This run uses the IHP SG13G2 PDK with a modified .lib file. The gates' delay, capacitance and power values were changed, so the results differ from those of the original IHP SG13G2. The other PDK files (.lef, .gds, wire RC) are unchanged.

**config.mk**
```make
export PLATFORM = ihp-sg13g2
export DESIGN_NAME = hazard_scoreboard
export DESIGN_NICKNAME = d
export VERILOG_FILES = /design/src/rtl/hazard_scoreboard.sv
export SDC_FILE = /design/constraint.sdc
export NUM_CORES = 1
export LEC_CHECK = 0
export BUFFER_PORTS_ARGS = -buffer_cell sg13g2_buf_4
export CORE_MARGIN = 20
export CORE_UTILIZATION = 50
export CTS_BUF_LIST = sg13g2_buf_2 sg13g2_buf_4 sg13g2_buf_8
export CTS_CLUSTER_DIAMETER = 150
export DETAILED_ROUTE_END_ITERATION = 8
export LIB_FILES = /design/modified/sg13g2_stdcell_typ_1p20V_25C.lib
export PLACE_DENSITY_LB_ADDON = 0.3
export SYNTH_ARGS = -nofsm -noshare
export SYNTH_HDL_FRONTEND = slang
export SYNTH_SLANG_ARGS = --single-unit
```
**constraint.sdc**
```tcl
create_clock -name i_clk -period 3.6 [get_ports i_clk]
set_clock_uncertainty 0.15 [all_clocks]
set_input_delay 0.72 -clock i_clk [delete_from_list [all_inputs] [get_ports i_clk]]
set_output_delay 0.72 -clock i_clk [all_outputs]
set_load 0.05 [all_outputs]
```
**src/rtl/hazard_scoreboard.sv**
```systemverilog
// Register-file hazard scoreboard: one 2-bit in-flight write counter per GPR,
// producing stall/flush controls for IF/ID and ID/EX plus stall statistics.
module hazard_scoreboard (
   input  logic        i_clk,
   input  logic        i_reset_n,
   input  logic        i_id_valid,
   input  logic [4:0]  i_id_rs1,
   input  logic [4:0]  i_id_rs2,
   input  logic        i_id_use_rs1,
   input  logic        i_id_use_rs2,
   input  logic        i_id_regwrite,
   input  logic [4:0]  i_id_rd,
   input  logic        i_ex_redirect,
   input  logic        i_wb_valid,
   input  logic        i_wb_regwrite,
   input  logic [4:0]  i_wb_rd,
   output logic        o_stall,
   output logic        o_flush_if_id,
   output logic        o_flush_id_ex,
   output logic [31:0] o_busy_mask,
   output logic [15:0] o_stall_cycles,
   output logic        o_err
);

   logic [31:0][1:0] r_count;
   logic [31:0][1:0] w_count_nxt;
   logic [15:0]      r_stall_cycles;
   logic             r_err;
   logic [31:0]      w_busy;
   logic [31:0]      w_inc_vec;
   logic [31:0]      w_dec_vec;
   logic             w_hazard;
   logic             w_stall;
   logic             w_issue;
   logic             w_retire;
   logic             w_err_set;

   // Busy decode from registered counts only, so WB inputs never reach o_stall.
   always_comb begin
      w_busy = 32'd0;
      for (int n = 1; n < 32; n++) begin
         w_busy[n] = (r_count[n] != 2'd0);
      end
   end

   assign w_hazard = i_id_valid &
                     ((i_id_use_rs1 & w_busy[i_id_rs1]) |
                      (i_id_use_rs2 & w_busy[i_id_rs2]));
   assign w_stall  = w_hazard & ~i_ex_redirect;
   assign w_issue  = i_id_valid & ~w_stall & ~i_ex_redirect & i_id_regwrite &
                     (i_id_rd != 5'd0);
   assign w_retire = i_wb_valid & i_wb_regwrite & (i_wb_rd != 5'd0);

   assign w_inc_vec = {31'd0, w_issue}  << i_id_rd;
   assign w_dec_vec = {31'd0, w_retire} << i_wb_rd;

   // Per-register next count; simultaneous issue+retire to one rd cancels out.
   always_comb begin
      w_count_nxt = r_count;
      w_err_set   = 1'b0;
      for (int n = 1; n < 32; n++) begin
         case ({w_inc_vec[n], w_dec_vec[n]})
            2'b10: begin
               if (r_count[n] == 2'd3) begin
                  w_err_set = 1'b1;
               end else begin
                  w_count_nxt[n] = r_count[n] + 2'd1;
               end
            end
            2'b01: begin
               if (r_count[n] == 2'd0) begin
                  w_err_set = 1'b1;
               end else begin
                  w_count_nxt[n] = r_count[n] - 2'd1;
               end
            end
            default: w_count_nxt[n] = r_count[n];
         endcase
      end
      w_count_nxt[0] = 2'd0;
   end

   // State update; reset overrides any issue/retire in the same cycle.
   always_ff @(posedge i_clk) begin
      if (!i_reset_n) begin
         r_count        <= '0;
         r_err          <= 1'b0;
         r_stall_cycles <= 16'd0;
      end else begin
         r_count <= w_count_nxt;
         r_err   <= r_err | w_err_set;
         if (w_stall && (r_stall_cycles != 16'hFFFF)) begin
            r_stall_cycles <= r_stall_cycles + 16'd1;
         end else begin
            r_stall_cycles <= r_stall_cycles;
         end
      end
   end

   assign o_stall        = w_stall;
   assign o_flush_if_id  = i_ex_redirect;
   assign o_flush_id_ex  = w_stall | i_ex_redirect;
   assign o_busy_mask    = w_busy;
   assign o_stall_cycles = r_stall_cycles;
   assign o_err          = r_err;

endmodule

```
**ihp-sg13g2_excerpts/config.mk**
```make
# Excerpt of ihp-sg13g2/config.mk
# The design's config.mk overrides what is set with ?=.
export DONT_USE_CELLS += \
sg13g2_lgcp_1 \
sg13g2_sighold \
sg13g2_slgcp_1 \
sg13g2_dfrbp_2
export IO_PLACER_V ?= Metal2
export IO_PLACER_H ?= Metal3
export CORE_MARGIN ?= 17.5
export PLACE_DENSITY ?= 0.65
export MIN_ROUTING_LAYER    ?= Metal2
export MAX_ROUTING_LAYER    ?= Metal5
```
**ihp-sg13g2_excerpts/tech.lef**
```lef
# Excerpt of ihp-sg13g2/lef/sg13g2_tech.lef
LAYER Metal1
  TYPE ROUTING ;
  DIRECTION HORIZONTAL ;
  PITCH 0.42 ;
  WIDTH 0.16 ;
END Metal1
LAYER Metal2
  TYPE ROUTING ;
  DIRECTION VERTICAL ;
  PITCH 0.48 ;
  WIDTH 0.20 ;
END Metal2
LAYER Metal3
  TYPE ROUTING ;
  DIRECTION HORIZONTAL ;
  PITCH 0.42 ;
  WIDTH 0.20 ;
END Metal3
LAYER Metal4
  TYPE ROUTING ;
  DIRECTION VERTICAL ;
  PITCH 0.48 ;
  WIDTH 0.20 ;
END Metal4
LAYER Metal5
  TYPE ROUTING ;
  DIRECTION HORIZONTAL ;
  PITCH 0.42 ;
  WIDTH 0.20 ;
END Metal5
# Excerpt of ihp-sg13g2/lef/sg13g2_stdcell.lef
SITE CoreSite
  CLASS CORE ;
  SIZE 0.48 BY 3.78 ;
END CoreSite
```
**ihp-sg13g2_excerpts/setRC.tcl**
```tcl
# Excerpt of ihp-sg13g2/setRC.tcl
# kohm/um and pF/um, for estimates until the routed wires are extracted.
set_layer_rc -layer Metal2 -resistance 2.53519E-03 -capacitance 1.69121E-04
set_layer_rc -layer Metal3 -resistance 1.54329E-03 -capacitance 1.82832E-04
set_layer_rc -layer Metal4 -resistance 6.31424E-04 -capacitance 1.66454E-04
set_layer_rc -layer Metal5 -resistance 6.84051E-04 -capacitance 8.57431E-05
set_wire_rc -signal -resistance 2.07259E-03 -capacitance 1.73072E-04
set_wire_rc -clock -resistance 2.48603E-03 -capacitance 1.44812E-04
```
**ihp-sg13g2_excerpts/modified/cells.lib**
```liberty
/* modified .lib (not the original values) */
/* An excerpt, not the whole library; the values are the modified ones that the flow read. Cells:
   for some kinds of gate, the type with the most instances after synthesis (run 1). Some cells of
   the worst setup path after synthesis (run 1) are included. Some of that path's arcs have their
   delay table, with only the index points near the path's slews and loads. Where several tables fit
   an arc's edges, the slowest sets its delay; tables that set no delay on this path are left out.
   The other tables are samples, cut to their first index points. Everything else is left out. */
/* /design/modified/sg13g2_stdcell_typ_1p20V_25C.lib (modified) */
library (sg13g2_stdcell_typ_1p20V_25C) {
  delay_model : table_lookup;
  capacitive_load_unit (1,pf);
  leakage_power_unit : "1pW";
  time_unit : "1ns";
  voltage_unit : "1V";
  input_threshold_pct_fall : 50;
  input_threshold_pct_rise : 50;
  nom_voltage : 1.2;
  output_threshold_pct_fall : 50;
  output_threshold_pct_rise : 50;
  slew_lower_threshold_pct_fall : 20;
  slew_lower_threshold_pct_rise : 20;
  slew_upper_threshold_pct_fall : 80;
  slew_upper_threshold_pct_rise : 80;
  power_lut_template (POWER_7x7ds1) {
    variable_1 : input_transition_time;
    variable_2 : total_output_net_capacitance;
  }
  lu_table_template (TIMING_DELAY_7x7ds1) {
    variable_1 : input_net_transition;
    variable_2 : total_output_net_capacitance;
  }
  power_lut_template (passive_POWER_7x1ds1) {
    variable_1 : input_transition_time;
  }
  cell (sg13g2_a21oi_1) {
    area : 9.072;
    cell_leakage_power : 68.6862;
    pin (Y) {
      direction : "output";
      function : "!((A1*A2)+B1)";
      timing () {
        related_pin : "A2";
        timing_sense : negative_unate;
        timing_type : combinational;
        cell_fall (TIMING_DELAY_7x7ds1) {
          index_1 ("0.0186, 0.0966");
          index_2 ("0.001, 0.0234");
          values ( \
            "0.0498481, 0.157597", \
            "0.0826787, 0.200165" \
          );
        }
      }
    }
    pin (A1) {
      direction : "input";
      capacitance : 0.00304406;
    }
    pin (A2) {
      direction : "input";
      capacitance : 0.00307998;
    }
    pin (B1) {
      direction : "input";
      capacitance : 0.00290707;
    }
  }
  cell (sg13g2_and2_1) {
    area : 9.072;
    cell_leakage_power : 66.0528;
    pin (X) {
      direction : "output";
      function : "(A*B)";
    }
    pin (A) {
      direction : "input";
      capacitance : 0.00223745;
    }
    pin (B) {
      direction : "input";
      capacitance : 0.00223179;
    }
  }
  cell (sg13g2_and4_1) {
    area : 14.5152;
    pin (X) {
      direction : "output";
      function : "(A*B*C*D)";
      timing () {
        related_pin : "B";
        timing_sense : positive_unate;
        timing_type : combinational;
        cell_rise (TIMING_DELAY_7x7ds1) {
          index_1 ("0.0186, 0.0966, 0.174");
          index_2 ("0.001, 0.0234, 0.039");
          values ( \
            "0.133962, 0.221337, 0.268551", \
            "0.164898, 0.252572, 0.300282", \
            "0.189588, 0.278796, 0.3267" \
          );
        }
      }
    }
    pin (A) {
      direction : "input";
      capacitance : 0.0020854;
    }
    pin (B) {
      direction : "input";
      capacitance : 0.0021963;
    }
    pin (C) {
      direction : "input";
      capacitance : 0.00219225;
    }
    pin (D) {
      direction : "input";
      capacitance : 0.00219925;
    }
  }
  cell (sg13g2_buf_1) {
    area : 7.2576;
    cell_leakage_power : 47.4363;
    pin (X) {
      direction : "output";
      function : "A";
      timing () {
        related_pin : "A";
        timing_sense : positive_unate;
        timing_type : combinational;
        cell_rise (TIMING_DELAY_7x7ds1) {
          index_1 ("0.0186, 0.0966");
          index_2 ("0.039, 0.0648, 0.108");
          values ( \
            "0.20338, 0.295448, 0.44924", \
            "0.24688, 0.338803, 0.492831" \
          );
        }
      }
    }
    pin (A) {
      direction : "input";
      capacitance : 0.00237656;
    }
  }
  cell (sg13g2_dfrbpq_1) {
    area : 48.9888;
    cell_leakage_power : 280.784;
    pin (Q) {
      direction : "output";
      function : "IQ";
      timing () {
        related_pin : "CLK";
        timing_sense : non_unate;
        timing_type : rising_edge;
        cell_rise (TIMING_DELAY_7x7ds1) {
          index_1 ("0.0186, 0.0966, 0.174");
          index_2 ("0.001, 0.0234");
          values ( \
            "0.234468, 0.332334", \
            "0.290824, 0.389553", \
            "0.329328, 0.427875" \
          );
        }
      }
    }
    pin (CLK) {
      direction : "input";
      capacitance : 0.00274198;
      internal_power () {
        rise_power (passive_POWER_7x1ds1) {
          index_1 ("0.0186, 0.0966, 0.174");
          values ( \
            "0.0174539, 0.0168436, 0.0168853" \
          );
        }
      }
    }
    pin (D) {
      direction : "input";
      capacitance : 0.00140542;
    }
    pin (RESET_B) {
      direction : "input";
      capacitance : 0.00503579;
    }
    ff (IQ,IQN) {
      clear : "RESET_B'";
      clocked_on : "CLK";
      next_state : "D";
    }
  }
  cell (sg13g2_inv_1) {
    area : 5.4432;
    cell_leakage_power : 39.692;
    pin (Y) {
      direction : "output";
      function : "!(A)";
      timing () {
        related_pin : "A";
        timing_sense : negative_unate;
        timing_type : combinational;
        cell_rise (TIMING_DELAY_7x7ds1) {
          index_1 ("0.0186, 0.0966, 0.174");
          index_2 ("0.001, 0.0234, 0.039");
          values ( \
            "0.0246776, 0.101876, 0.153764", \
            "0.0478001, 0.152855, 0.20681", \
            "0.0593512, 0.193236, 0.253484" \
          );
        }
      }
    }
    pin (A) {
      direction : "input";
      capacitance : 0.00235131;
    }
  }
  cell (sg13g2_mux4_1) {
    area : 38.1024;
    cell_leakage_power : 246.437;
    pin (X) {
      direction : "output";
      function : "(A0*(!S0*!S1))+(A1*(S0*!S1))+(A2*(!S0*S1))+(A3*(S0*S1))";
      timing () {
        related_pin : "S0";
        timing_sense : negative_unate;
        timing_type : combinational;
        when : "(A2 * !A3 * S1)";
        cell_fall (TIMING_DELAY_7x7ds1) {
          index_1 ("0.174, 0.3294, 0.6408");
          index_2 ("0.001, 0.0234");
          values ( \
            "0.285654, 0.37444", \
            "0.326533, 0.415109", \
            "0.387606, 0.476477" \
          );
        }
      }
    }
    pin (A0) {
      direction : "input";
      capacitance : 0.00225374;
    }
    pin (A1) {
      direction : "input";
      capacitance : 0.00223539;
    }
    pin (A2) {
      direction : "input";
      capacitance : 0.00225265;
    }
    pin (A3) {
      direction : "input";
      capacitance : 0.00230268;
    }
    pin (S0) {
      direction : "input";
      capacitance : 0.00668151;
    }
    pin (S1) {
      direction : "input";
      capacitance : 0.00406462;
    }
  }
  cell (sg13g2_nand2_1) {
    area : 7.2576;
    cell_leakage_power : 32.4982;
    pin (Y) {
      direction : "output";
      function : "!(A*B)";
      timing () {
        related_pin : "A";
        timing_sense : negative_unate;
        timing_type : combinational;
        cell_rise (TIMING_DELAY_7x7ds1) {
          index_1 ("0.0186, 0.0966");
          index_2 ("0.001, 0.0234, 0.039");
          values ( \
            "0.0249898, 0.0955463, 0.143106", \
            "0.0480762, 0.142464, 0.19172" \
          );
        }
      }
    }
    pin (A) {
      direction : "input";
      capacitance : 0.0024819;
    }
    pin (B) {
      direction : "input";
      capacitance : 0.00256118;
    }
  }
  cell (sg13g2_nor2_1) {
    area : 7.2576;
    cell_leakage_power : 33.1694;
    pin (Y) {
      direction : "output";
      function : "!(A+B)";
      internal_power () {
        related_pin : "B";
        rise_power (POWER_7x7ds1) {
          index_1 ("0.0186, 0.0966");
          index_2 ("0.001, 0.0234");
          values ( \
            "0.00206115, 0.00244667", \
            "0.00198418, 0.00221294" \
          );
        }
      }
    }
    pin (A) {
      direction : "input";
      capacitance : 0.00246295;
    }
    pin (B) {
      direction : "input";
      capacitance : 0.00236444;
    }
  }
  cell (sg13g2_nor4_1) {
    area : 10.8864;
    pin (Y) {
      direction : "output";
      function : "!(A+B+C+D)";
      timing () {
        related_pin : "C";
        timing_sense : negative_unate;
        timing_type : combinational;
        cell_rise (TIMING_DELAY_7x7ds1) {
          index_1 ("0.0186, 0.0966, 0.174");
          index_2 ("0.001, 0.0234");
          values ( \
            "0.143518, 0.535886", \
            "0.178702, 0.573869", \
            "0.203664, 0.609856" \
          );
        }
      }
    }
    pin (A) {
      direction : "input";
      capacitance : 0.00241927;
    }
    pin (B) {
      direction : "input";
      capacitance : 0.00243243;
    }
    pin (C) {
      direction : "input";
      capacitance : 0.00240759;
    }
    pin (D) {
      direction : "input";
      capacitance : 0.0022944;
    }
  }
  cell (sg13g2_o21ai_1) {
    area : 9.072;
    cell_leakage_power : 56.988;
    pin (Y) {
      direction : "output";
      function : "!((A1+A2)*B1)";
      timing () {
        related_pin : "A2";
        timing_sense : negative_unate;
        timing_type : combinational;
        cell_fall (TIMING_DELAY_7x7ds1) {
          index_1 ("0.174, 0.3294");
          index_2 ("0.001, 0.0234");
          values ( \
            "0.118929, 0.31229", \
            "0.142677, 0.38585" \
          );
        }
      }
      internal_power () {
        related_pin : "B1";
        rise_power (POWER_7x7ds1) {
          index_1 ("0.0186, 0.0966, 0.174");
          index_2 ("0.001, 0.0234, 0.039");
          values ( \
            "0.0022785, 0.00296946, 0.0029592", \
            "0.00207216, 0.00265191, 0.00270434", \
            "0.00227165, 0.00245729, 0.00264074" \
          );
        }
      }
    }
    pin (A1) {
      direction : "input";
      capacitance : 0.00269724;
    }
    pin (A2) {
      direction : "input";
      capacitance : 0.00267248;
    }
    pin (B1) {
      direction : "input";
      capacitance : 0.0025677;
    }
  }
  cell (sg13g2_or2_1) {
    area : 9.072;
    cell_leakage_power : 70.0859;
    pin (X) {
      direction : "output";
      function : "(A+B)";
    }
    pin (A) {
      direction : "input";
      capacitance : 0.001975;
    }
    pin (B) {
      direction : "input";
      capacitance : 0.0018377;
    }
  }
  cell (sg13g2_or4_1) {
    area : 14.5152;
    pin (X) {
      direction : "output";
      function : "(A+B+C+D)";
      timing () {
        related_pin : "B";
        timing_sense : positive_unate;
        timing_type : combinational;
        cell_fall (TIMING_DELAY_7x7ds1) {
          index_1 ("0.0186, 0.0966");
          index_2 ("0.001, 0.0234");
          values ( \
            "0.326385, 0.482864", \
            "0.374132, 0.530894" \
          );
        }
      }
    }
    pin (A) {
      direction : "input";
      capacitance : 0.00207028;
    }
    pin (B) {
      direction : "input";
      capacitance : 0.00199772;
    }
    pin (C) {
      direction : "input";
      capacitance : 0.00197151;
    }
    pin (D) {
      direction : "input";
      capacitance : 0.00190583;
    }
  }
  cell (sg13g2_tiehi) {
    area : 7.2576;
    cell_leakage_power : 43.5496;
    pin (L_HI) {
      direction : "output";
      function : "1";
    }
  }
  cell (sg13g2_xnor2_1) {
    area : 14.5152;
    cell_leakage_power : 155.814;
    pin (Y) {
      direction : "output";
      function : "!(A^B)";
      timing () {
        related_pin : "A";
        timing_sense : non_unate;
        timing_type : combinational;
        cell_rise (TIMING_DELAY_7x7ds1) {
          index_1 ("0.0186, 0.0966");
          index_2 ("0.001, 0.0234");
          values ( \
            "0.0886656, 0.303856", \
            "0.133559, 0.35629" \
          );
        }
      }
    }
    pin (A) {
      direction : "input";
      capacitance : 0.00618397;
    }
    pin (B) {
      direction : "input";
      capacitance : 0.00559714;
    }
  }
}
```
The following results are with the modified .lib, not the original.
**Use of the excerpt's cells after synthesis (run 1)**

Instances and area:

| library cell | count | area of all instances (µm²) |
|---|---|---|
| nor2_1 | 116 | 841.9 |
| buf_1 | 81 | 587.9 |
| dfrbpq_1 | 79 | 3,870.1 |
| o21ai_1 | 76 | 689.5 |
| nand2_1 | 74 | 537.1 |
| a21oi_1 | 68 | 616.9 |
| or2_1 | 42 | 381.0 |
| inv_1 | 39 | 212.3 |
| and2_1 | 28 | 254.0 |
| nor4_1 | 23 | 250.4 |
| mux4_1 | 12 | 457.2 |
| or4_1 | 7 | 101.6 |
| xnor2_1 | 7 | 101.6 |
| and4_1 | 5 | 72.6 |
| tiehi | 1 | 7.3 |
| types not in the excerpt (18) | 274 | 3,013.0 |
| total | 932 | 11,994.3 |

**Worst setup path after synthesis (run 1), arc by arc**

No wires, ideal clock.

- Kind: input to register
- Input arrival: 0.7200 ns

Arcs:

| library cell | timing arc | edges | input slew (ns) | output load (pF) | cell delay (ns) |
|---|---|---|---|---|---|
| buf_1 | A to X | rise to rise | 0.0000 | 0.0425 | 0.2055 |
| mux4_1 | S0 to X | rise to fall | 0.2313 | 0.0023 | 0.3058 |
| mux4_1 | A3 to X | fall to fall | 0.0436 | 0.0022 | 0.2042 |
| and4_1 | D to X | fall to fall | 0.0398 | 0.0026 | 0.0952 |
| a21o_1 | B1 to X | fall to fall | 0.0247 | 0.0037 | 0.1146 |
| buf_4 | A to X | fall to fall | 0.0340 | 0.0202 | 0.1064 |
| or4_1 | B to X | fall to fall | 0.0395 | 0.0064 | 0.3765 |
| buf_4 | A to X | fall to fall | 0.0950 | 0.0255 | 0.1489 |
| o21ai_1 | A1 to Y | fall to rise | 0.0466 | 0.0110 | 0.2332 |
| o21ai_1 | A2 to Y | rise to fall | 0.2317 | 0.0024 | 0.1410 |
| nor4_1 | C to Y | fall to rise | 0.0818 | 0.0022 | 0.1936 |
| and4_1 | B to X | rise to rise | 0.1624 | 0.0031 | 0.1943 |
| a21oi_1 | A2 to Y | rise to fall | 0.0439 | 0.0014 | 0.0625 |

- Arrival time: 3.1017 ns
- Data required time: 3.2530 ns
- Setup slack: 0.1513 ns

The following results are with the modified .lib, not the original.
==> summary.txt, run 1 <==
Multi-input logic area: 7216 um^2
Compound-cell area share of the yosys netlist: 0.1573
Simple-gate share of the synthesized area: 0.3697
Metal2 WL: 14040 um
Largest net degree at the start of global routing: 17
Row count: 40
Clock-pin slew of the registers on the worst-case setup and hold paths: 40 ps
Die outline height: 194.9 um
IO Pins: 81
IO buf count: 79
WP data required: 2730 ps
Clk sink count: 79
Outcome: complete, but fails checks
Initial core utilization: 0.5133
Final period util: 0.9744
Final Max Slew Viols: 0
TritonCTS clock tree: done
Post-DR wirelength/cell: 27.33 um
Clk Latency, worst-skew pair: 310 ps
# nets final: 1171
HP Class: flop to flop
Hold buffers post-CTS: 0
Diode count: 0
Clock Power Share: 0.206
H-Tree Level Count: 4
Minimum clock period: 3508 ps
Max_slew headroom: 0.7229
Dpl hpwl: 25990 um
Switching pwr: 0.0003388 W
CORE AREA: 23370 um^2
Worst hold stages: 2
Place WS: -249.1 ps
Post-Synthesis Cells: 932
Tap Cells: 0
Post-synth top area share: 0.3227
Metal3 wire length: 14500 um
Ys Warns: 1
# fillers: 1306
Crit end category: output pin
Largest family of logic cells by synthesized area: simple AND/OR/NAND/NOR gates
WP data arrival: 2640 ps
Sequential cell area: 3870 um^2
Crit start category: flop
Synth Flop Type: dfrbpq_1
Max_cap viols: 0
Top cell type by total area after synthesis: dfrbpq_1
DRT Pass-1 Iters: 5
Reg power frac: 0.726
Crit Path Max Fanout: 6
Max-fanout violation count: 1
Final worst slack: 92.32 ps
FF-to-FF path depth: 13
Power per Cell Area: 179.3 nW/um^2
Vias: 7357
Gr ovfl total: 0
Fin. Hold Viols: 0
Gate power share: 0.068
Number of global-route vias before repair: 6917
Switching share of power: 0.1308
WL Metal4: 2353 um
Layout area overhead: 20.39%
Initial antenna violation count: 0
Root Buffer: buf_8
Area of the die: 37980 um^2
Post-Syn Area: 11990 um^2
DRT iter0 DRCs: 614
# setup viols final: 0
Syn avg cell area: 12.87 um^2
First-pass GRT wire length: 47360 um
#FFs+latches synth: 79
Clock Path Buffers: 2
Max Clk Rate: 285.1 MHz
Post-synthesis xor/xnor area fraction: 0.01694
GRT Util Overall: 0.1081
RD Place Congestion: 0.6268
Synth top area cells: dfrbpq_1 32%, nor2_1 7.0%, o21ai_1 5.7%, a21oi_1 5.1%, buf_1 4.9%
Final wirelength: 31190 um
DR DRC count: 0
Post-synthesis sequential area ratio: 0.3227
Unique cell type count in the Yosys netlist: 33
Crit path kind: flop to output pin
Die width: 194.9 um
Overall Power: 0.002590 W
P_leak: 418.9 nW
Max VDD drop: 6.294 mV
Int Pwr: 0.002250 W
Via density per instance: 6.448
Share of cells above drive strength 1: 0.1122
Violated checks: max-fanout violations
Final ANT Viol Nets: 0
Mux cell area share after synthesis: 0.05022
Cell with the most instances after synthesis: nor2_1
Worst Tran Pin Value: 694.8 ps
Post-synth top cells: 116 x nor2_1, 81 x buf_1, 79 x dfrbpq_1, 76 x o21ai_1, 74 x nand2_1
Number of buffers created by CTS: 17
critical path, stage by stage, from the launching register on:
cell and delay, ps:
dfrbpq_1 350, or2_1 330, mux4_1 250, or2_1 130, nand4_1 150, a221oi_1 340, buf_2 240, nor2_2 130
nor2_1 170, buf_4 230
per-layer routing:
layer / vias to the layer above / GRT usage / part of all wire
Metal2: 3311 / 0.2496 / 0.45
Metal5: - / 0.001727 / 0.0094
Metal3: 361 / 0.1828 / 0.46
Metal1: 3651 / - / -
Metal4: 34 / 0.005466 / 0.075
power groups by stage:
stage	clock, W	sequential (W)	combinational (W)
floorplan	0	0.00191	0.000109
global placement	0	0.00190	0.000164
detailed placement	0	0.00190	0.000165
CTS	0.000549	0.00188	0.000166
global route	0.000581	0.00188	0.000185
finish	0.000534	0.00188	0.000175
registers in the layout, indices dropped and copies added, names as in the netlist:
signal	cells
o_stall_cycles	16
r_count	62
o_err	1
cell families (layout without fill, tap and decap cells):
group	Yosys count	after routing
other	2	80
DFF	79	79
muxes	20	20
and+or+nand+nor	491	491
xor gates and xnor gates	14	14
AOI/OAI and AO/OA	190	190
buffers and inverters	136	267
placed cells by master (no fill, tap or decap), drive strengths merged, types with 17 or more instances in the layout:
master  synthesis  final
buf            97    228
nor2          116    116
dfrbpq         79     79
tiehi           1     79
o21ai          76     76
nand2          74     74
a21oi          68     68
or2            42     42
inv            39     39
nand3          36     36
nor3           36     36
nand4          35     35
nand2b         34     34
and2           28     28
nor4           24     24
a22oi          19     19
nor2b          17     17
a221oi         17     17
cell type report:
cell class	instances	share of cell area
clock buffer	18	0.02840
inverter	39	0.01470
multi-input combinational	715	0.4997
sequential	79	0.2680
tie	80	0.04021
timing repair buffer	210	0.1490
per-stage QoR:
step | utilization | cells | TNS, ps | hold slack, ps | instance area (um^2)
3_5_place_dp | 0.5922 | 1110 | -523.2 | 297.7 | 13840
6_report | 0.6179 | 1141 | 0 | 314.2 | 14440
2_1_floorplan | - | 1010 | 0 | 271.3 | 12560
5_1_grt | 0.6179 | 1141 | -29.89 | 358.7 | 14440
4_1_cts | 0.6110 | 1130 | 0 | 316.0 | 14280
3_3_place_gp | 0.5922 | 1110 | -223.4 | 297.5 | 13840
path summary, 6_finish.rpt:
kind	slack (ps)	startpoint	end
setup / recovery	90	r_count[33]	o_stall
hold / removal	310	o_stall_cycles[15]	o_stall_cycles[15]
setup reg to reg	90	r_count[20]	o_err
hold reg to reg	310	o_stall_cycles[15]	o_stall_cycles[15]
what timing repair did:
item                                    4_1_cts  5_1_grt
gates cloned                                  0        0
endpoints found under the setup margin        3        8
setup buffers                                 2       11
pin swaps                                     2        7
resized for setup                             2       18
endpoints found under the hold margin         0        0
Power figures use the tool's default switching activity.
==> run 2: changes to the inputs <==
--- a/config.mk
+++ b/config.mk
@@ -7,12 +7,14 @@
 export LEC_CHECK = 0
 export BUFFER_PORTS_ARGS = -buffer_cell sg13g2_buf_4
 export CORE_MARGIN = 20
-export CORE_UTILIZATION = 50
+export CORE_UTILIZATION = 56
 export CTS_BUF_LIST = sg13g2_buf_2 sg13g2_buf_4 sg13g2_buf_8
 export CTS_CLUSTER_DIAMETER = 150
 export DETAILED_ROUTE_END_ITERATION = 8
+export GPL_ROUTABILITY_DRIVEN = 0
 export LIB_FILES = /design/modified/sg13g2_stdcell_typ_1p20V_25C.lib
 export PLACE_DENSITY_LB_ADDON = 0.3
+export REMOVE_ABC_BUFFERS = 1
 export SYNTH_ARGS = -nofsm -noshare
 export SYNTH_HDL_FRONTEND = slang
 export SYNTH_SLANG_ARGS = --single-unit
The following results are with the modified .lib, not the original.
==> run 2 against run 1 <==
- the flow still finishes with violations (max-fanout violations)
- core utilization rose by 6.6 points
- clock power barely moved
- sequential power barely moved
- die area fell by 8.6%
- hold slack improved by 6.9 ps
- clock-buffer cell count did not move
- final area fell by 0.73%
- first-iteration DRC count rose by 14%
- total power barely moved
- fmax rose by 1.1%
==> summary.txt, run 2 (synthesis gave the netlist of run 1 again) <==
Tap Cells: 0 (unchanged)
Final wirelength: 30380 um (-2.6%)
Fin. Hold Viols: 0 (unchanged)
Diode count: 0 (unchanged)
Worst hold slack: 321.1 ps (+6.851 ps)
Clock Path Buffers: 2 (unchanged)
First-pass GRT wire length: 46500 um (-1.8%)
Max_cap viols: 0 (unchanged)
Area of the die: 34730 um^2 (-8.6%)
WP data required: 3570 ps (+840 ps)
HP Class: flop to flop
WP data arrival: 3440 ps (+800 ps)
TritonCTS clock tree: done
Crit path kind: flop to flop
Outcome: complete, but fails checks
Crit Path Max Fanout: 8 (+2)
Max VDD drop: 3.496 mV (-44%)
Clk sink count: 79 (unchanged)
Minimum clock period: 3469 ps (-38.39 ps)
Final Max Slew Viols: 0 (unchanged)
Largest net degree at the start of global routing: 17 (unchanged)
DRT iter0 DRCs: 698 (+14%)
Row count: 38 (-5.0%)
Gr ovfl total: 0 (unchanged)
Max_slew headroom: 0.7736 (+0.05069)
IO buf count: 79 (unchanged)
RSZ-0062 raised after global routing: no
Max FFs per register: 62 (unchanged)
P_leak: 312.2 nW (-25%)
Number of buffers created by CTS: 17 (unchanged)
Global route hottest layer: Metal2
Power per Cell Area: 180.6 nW/um^2 (+0.72%)
H-Tree Level Count: 4 (unchanged)
Final ANT Viol Nets: 0 (unchanged)
# nets final: 1163 (-0.68%)
Place WS: -105.3 ps (+143.8 ps)
DRT Pass-1 Iters: 5 (unchanged)
Placed Cells: 1114 (+0.36%)
Clock-pin slew of the registers on the worst-case setup and hold paths: 40 ps (about the same)
Root Buffer: buf_8
Hold buffers post-CTS: 0 (unchanged)
Violated checks: max-fanout violations
Reg with most FFs: r_count
Initial antenna violation count: 0 (unchanged)
Number of global-route vias before repair: 7006 (+1.3%)
Final period util: 0.9637 (-0.01066)
IO Pins: 81 (unchanged)
Worst Tran Pin Value: 567.7 ps (-127.1 ps)
Initial core utilization: 0.5723 (+0.05901)
Area after DPL: 13890 um^2 (+0.35%)
DR DRC count: 0 (unchanged)
GRT Util Overall: 0.1183 (+0.01029)
Die width: 186.4 um (-4.4%)
Metal4 Usage GRT: 0.01124 (+0.005775)
Via density per instance: 6.531 (+1.3%)
Metal3 usage: 0.1895 (+0.006677)
Crit start category: flop
Overall Power: 0.002589 W (about the same)
Layout area overhead: 19.51%
Final worst slack: 130.7 ps (+38.39 ps)
Most frequent cells in the layout: 114 x buf_1, 112 x nor2_1, 80 x buf_4, 79 x dfrbpq_1, 79 x tiehi
Vias: 7400 (+0.58%)
Max Clk Rate: 288.2 MHz (+1.1%)
Crit end category: flop
Share of cells above drive strength 1: 0.1024 (-0.009799)
CORE AREA: 20960 um^2 (-10%)
GRT Metal2 Usage: 0.2812 (+0.03158)
# setup viols final: 0 (unchanged)
Finished Cell Area: 14340 um^2 (-0.73%)
Max-fanout violation count: 1 (unchanged)
Non-Filler Instances: 1133 (-0.70%)
Dpl hpwl: 25140 um (-3.3%)
Most common cell after layout, fill and taps aside: buf_1
Clk Latency, worst-skew pair: 310 ps (about the same)
Post-DR wirelength/cell: 26.81 um (-1.9%)
Die outline height: 186.4 um (-4.4%)
-- run 2: cell count changes in the layout (fill, tap and decap cells not counted), sizes merged --
| cell | delta |
|---|---|
| buf | -8 |
-- run 2: path summary, 6_finish.rpt --
kind | from | endpoint | slack, ps | cells past startpoint
setup / recovery | r_count[58] | o_err | 130 | 14
hold / removal | o_stall_cycles[15] | o_stall_cycles[15] | 320 | 2
setup reg to reg | r_count[58] | o_err | 130 | 14
hold reg to reg | o_stall_cycles[15] | o_stall_cycles[15] | 320 | 2
-- run 2: area by class of cell --
class,count,area [um^2]
Timing Repair Buffer,202,2105
Clock buffer,18,410.1
Fill cell,1124,6624
Multi-Input combinational cell,715,7158
Tie cell,80,580.6
Inverter,39,212.3
Sequential cell,79,3870
-- run 2: per-layer routing --
| metal | vias up | routed length (um) |
|---|---|---|
| Metal1 | 3634 | - |
| Metal2 | 3304 | 13910 |
| Metal3 | 433 | 13450 |
| Metal4 | 29 | 2747 |
| Metal5 | - | 270 |
-- run 2: repair_timing --
action	CTS	global route
setup buffers	0	1
resized for setup	0	8
setup endpoints to repair	0	5
-- run 2: worst max-delay path, stage by stage (launching register included) --
cell	delay [ps]
dfrbpq_1	320
or2_1	390
mux4_1	270
and4_1	100
a221oi_1	120
a221oi_1	180
buf_8	160
or4_1	410
buf_1	190
buf_1	180
nor4_2	290
a21o_1	190
a221oi_1	100
and4_1	140
a21oi_1	80
-- run 2: through the flow --
step | TNS, ps | utilization
3_5_place_dp | -105.3 | 0.6626
2_1_floorplan | -1033 | -
5_1_grt | 0 | 0.6840
3_3_place_gp | -78.65 | 0.6626
6_report | 0 | 0.6840
4_1_cts | 0 | 0.6821
-- run 2: power by group --
part | internal, W | switching [W]
clock network | 0.000297 | 0.000239
registers | 0.00188 | 0.00000292
logic | 0.0000763 | 0.0000963
==> run 3: changes to the inputs <==
==> constraint.sdc (replaced) <==
create_clock -name i_clk -period 3 [get_ports i_clk]
set_clock_uncertainty 0.15 [all_clocks]
set_input_delay 0.6 -clock i_clk [delete_from_list [all_inputs] [get_ports i_clk]]
set_output_delay 0.6 -clock i_clk [all_outputs]
set_load 0.05 [all_outputs]
The following results are with the modified .lib, not the original.
==> run 3 against run 2 <==
- the flow finishes with violations (max-fanout violations, negative setup slack)
- die area stayed put
- clock power is 20% higher
- sequential share of layout area is 4.0 points lower
- via count is 20% higher
- routed wire length is 22% higher
- core utilization is 12 points higher
- register-to-register slack worse by 550 ps
- critical path depth stayed put
- non-clock buffer count is 246 higher
- final area is 18% higher
- critical endpoint unchanged
- largest cell class unchanged
- highest routed layer unchanged
==> summary.txt, run 3 (synthesis gave the netlist of run 1 again) <==
Largest net degree at the start of global routing: 17 (unchanged)
First-pass GRT wire length: 51180 um (+10%)
Overall Power: 0.003161 W (+22%)
Switching pwr: 0.0004308 W (+27%)
Clock-pin slew of the registers on the worst-case setup and hold paths: 50 ps (about the same)
Dpl hpwl: 27750 um (+10%)
Reg power frac: 0.714 (-0.012)
CORE AREA: 20960 um^2 (unchanged)
Final period util: 1.138 (+0.1748)
WP data required: 2970 ps (-600 ps)
TritonCTS clock tree: done
Max Clk Rate: 292.8 MHz (+1.6%)
H-Tree Level Count: 4 (unchanged)
Gr ovfl total: 0 (unchanged)
Fin Setup TNS: -7072 ps (-7072 ps)
Max VDD drop: 5.481 mV (+57%)
Most frequent cells in the layout: 302 x buf_1, 103 x nor2_1, 80 x buf_4, 79 x tiehi, 77 x dfrbpq_1
Number of global-route vias before repair: 7803 (+11%)
CP max stage cell: or4_1
Share of cells above drive strength 1: 0.1748 (+0.07238)
Layout area overhead: 40.66%
Die width: 186.4 um (unchanged)
# fillers: 852 (-24%)
Cells along the critical path: or2_2 -> buf_1 -> mux4_1 -> mux4_1 -> and4_1 -> a21o_2 -> or4_1 -> buf_8 -> buf_2 -> o21ai_1 -> o21ai_1 -> nor4_2 -> and4_1 -> a21oi_2
DR DRC count: 0 (unchanged)
Most common cell after layout, fill and taps aside: buf_1
# nets final: 1409 (+21%)
Multi-input logic area: 7528 um^2 (+5.2%)
Die outline height: 186.4 um (unchanged)
Sequential cell area: 3874 um^2 (about the same)
Worst Tran Pin Value: 568.9 ps (+1.179 ps)
IO buf count: 79 (unchanged)
Outcome: complete, but fails checks
Largest stage delay, worst path: 400 ps (about the same)
Crit Path Max Fanout: 6 (-2)
Max-fanout violation count: 1 (unchanged)
Crit end category: flop
Area of the die: 34730 um^2 (unchanged)
Clock Power Share: 0.203 (-0.004)
Int Pwr: 0.002730 W (+21%)
IO Pins: 81 (unchanged)
Placed Cells: 1303 (+17%)
Final Max Slew Viols: 0 (unchanged)
Power per Cell Area: 187.3 nW/um^2 (+3.7%)
Hold buffers post-CTS: 0 (unchanged)
HP Class: flop to flop
P_leak: 222.7 nW (-29%)
Initial antenna violation count: 0 (unchanged)
Final ANT Viol Nets: 0 (unchanged)
Crit path kind: flop to flop
Number of buffers created by CTS: 17 (unchanged)
Top delay family on crit path: simple AND/OR/NAND/NOR gates
Vias: 8865 (+20%)
Clk sink count: 79 (unchanged)
Max FFs per register: 62 (unchanged)
Reg with most FFs: r_count
GRT Util Overall: 0.1309 (+0.01255)
Row count: 38 (unchanged)
Final wirelength: 36960 um (+22%)
Clk Latency, worst-skew pair: 320 ps (about the same)
WP data arrival: 3390 ps (-50 ps)
Clock Path Buffers: 2 (unchanged)
Max_cap viols: 0 (unchanged)
Worst hold slack: 317.7 ps (-3.340 ps)
Via density per instance: 6.429 (-1.6%)
Finished Cell Area: 16870 um^2 (+18%)
Minimum clock period: 3415 ps (-53.90 ps)
Switching share of power: 0.1363 (+0.005619)
Violated checks: max-fanout violations, negative setup slack
DRT iter0 DRCs: 1254 (+80%)
Buf/Inv on CP: 3 (unchanged)
Gate power share: 0.083 (+0.016)
Root Buffer: buf_8
# setup viols final: 50 (+50)
RSZ-0062 raised after global routing: yes
Final worst slack: -415.4 ps (-546.1 ps)
Diode count: 0 (unchanged)
DRT Pass-1 Iters: 5 (unchanged)
Max_slew headroom: 0.7731 (about the same)
Area after DPL: 15280 um^2 (+10%)
Post-DR wirelength/cell: 26.80 um (about the same)
Fin. Hold Viols: 0 (unchanged)
Tap Cells: 0 (unchanged)
Crit start category: flop
Initial core utilization: 0.5723 (unchanged)
Non-Filler Instances: 1379 (+22%)
run 3: worst min-delay path: stages, from the launching register on:
cell      delay (ps)
dfrbpq_1         300
a21oi_1           60
nor2_1            50
run 3: per-stage QoR:
step / utilization / setup slack [ps]
after floorplan: - / -741.3
after global placement: 0.7289 / -584.7
after detailed placement: 0.7289 / -594.2
after CTS: 0.7665 / -265.8
after global routing: 0.8050 / -463.5
final: 0.8050 / -415.4
run 3: routing by layer:
layer   global-route usage  wire length (um)  up-vias
Metal4             0.02026              5562       91
Metal5            0.001850               427        -
Metal3              0.1967             14710      802
Metal1                   -                 -     4137
Metal2              0.3208             16260     3835
run 3: power groups by stage:
stage	logic (W)	clock network [W]	registers [W]
floorplan	0.000109	0	0.00229
global placement	0.000214	0	0.00228
detailed placement	0.000218	0	0.00228
CTS	0.000228	0.000651	0.00226
global route	0.000274	0.000691	0.00225
finish	0.000262	0.000643	0.00226
run 3: timing repair:
item                       4_1_cts  5_1_grt
setup buffers                   26       42
pin swaps                       36       73
gates resized for setup         40      101
setup endpoints to repair       58       70
run 3: final timing paths:
kind / from / endpoint / slack (ps) / cells past startpoint
worst min register to register: o_stall_cycles[15] / o_stall_cycles[15] / 320 / 2
worst min-delay path: o_stall_cycles[15] / o_stall_cycles[15] / 320 / 2
worst max register to register: r_count[53] / o_err / -420 / 14
worst max-delay path: r_count[53] / o_err / -420 / 14
run 3: layout make-up:
type | instances | area share
clock buffer | 18 | 0.02430
inverter | 39 | 0.01280
multi-input combinational | 715 | 0.4462
sequential | 79 | 0.2296
tie | 80 | 0.03441
timing repair buffer | 448 | 0.2527
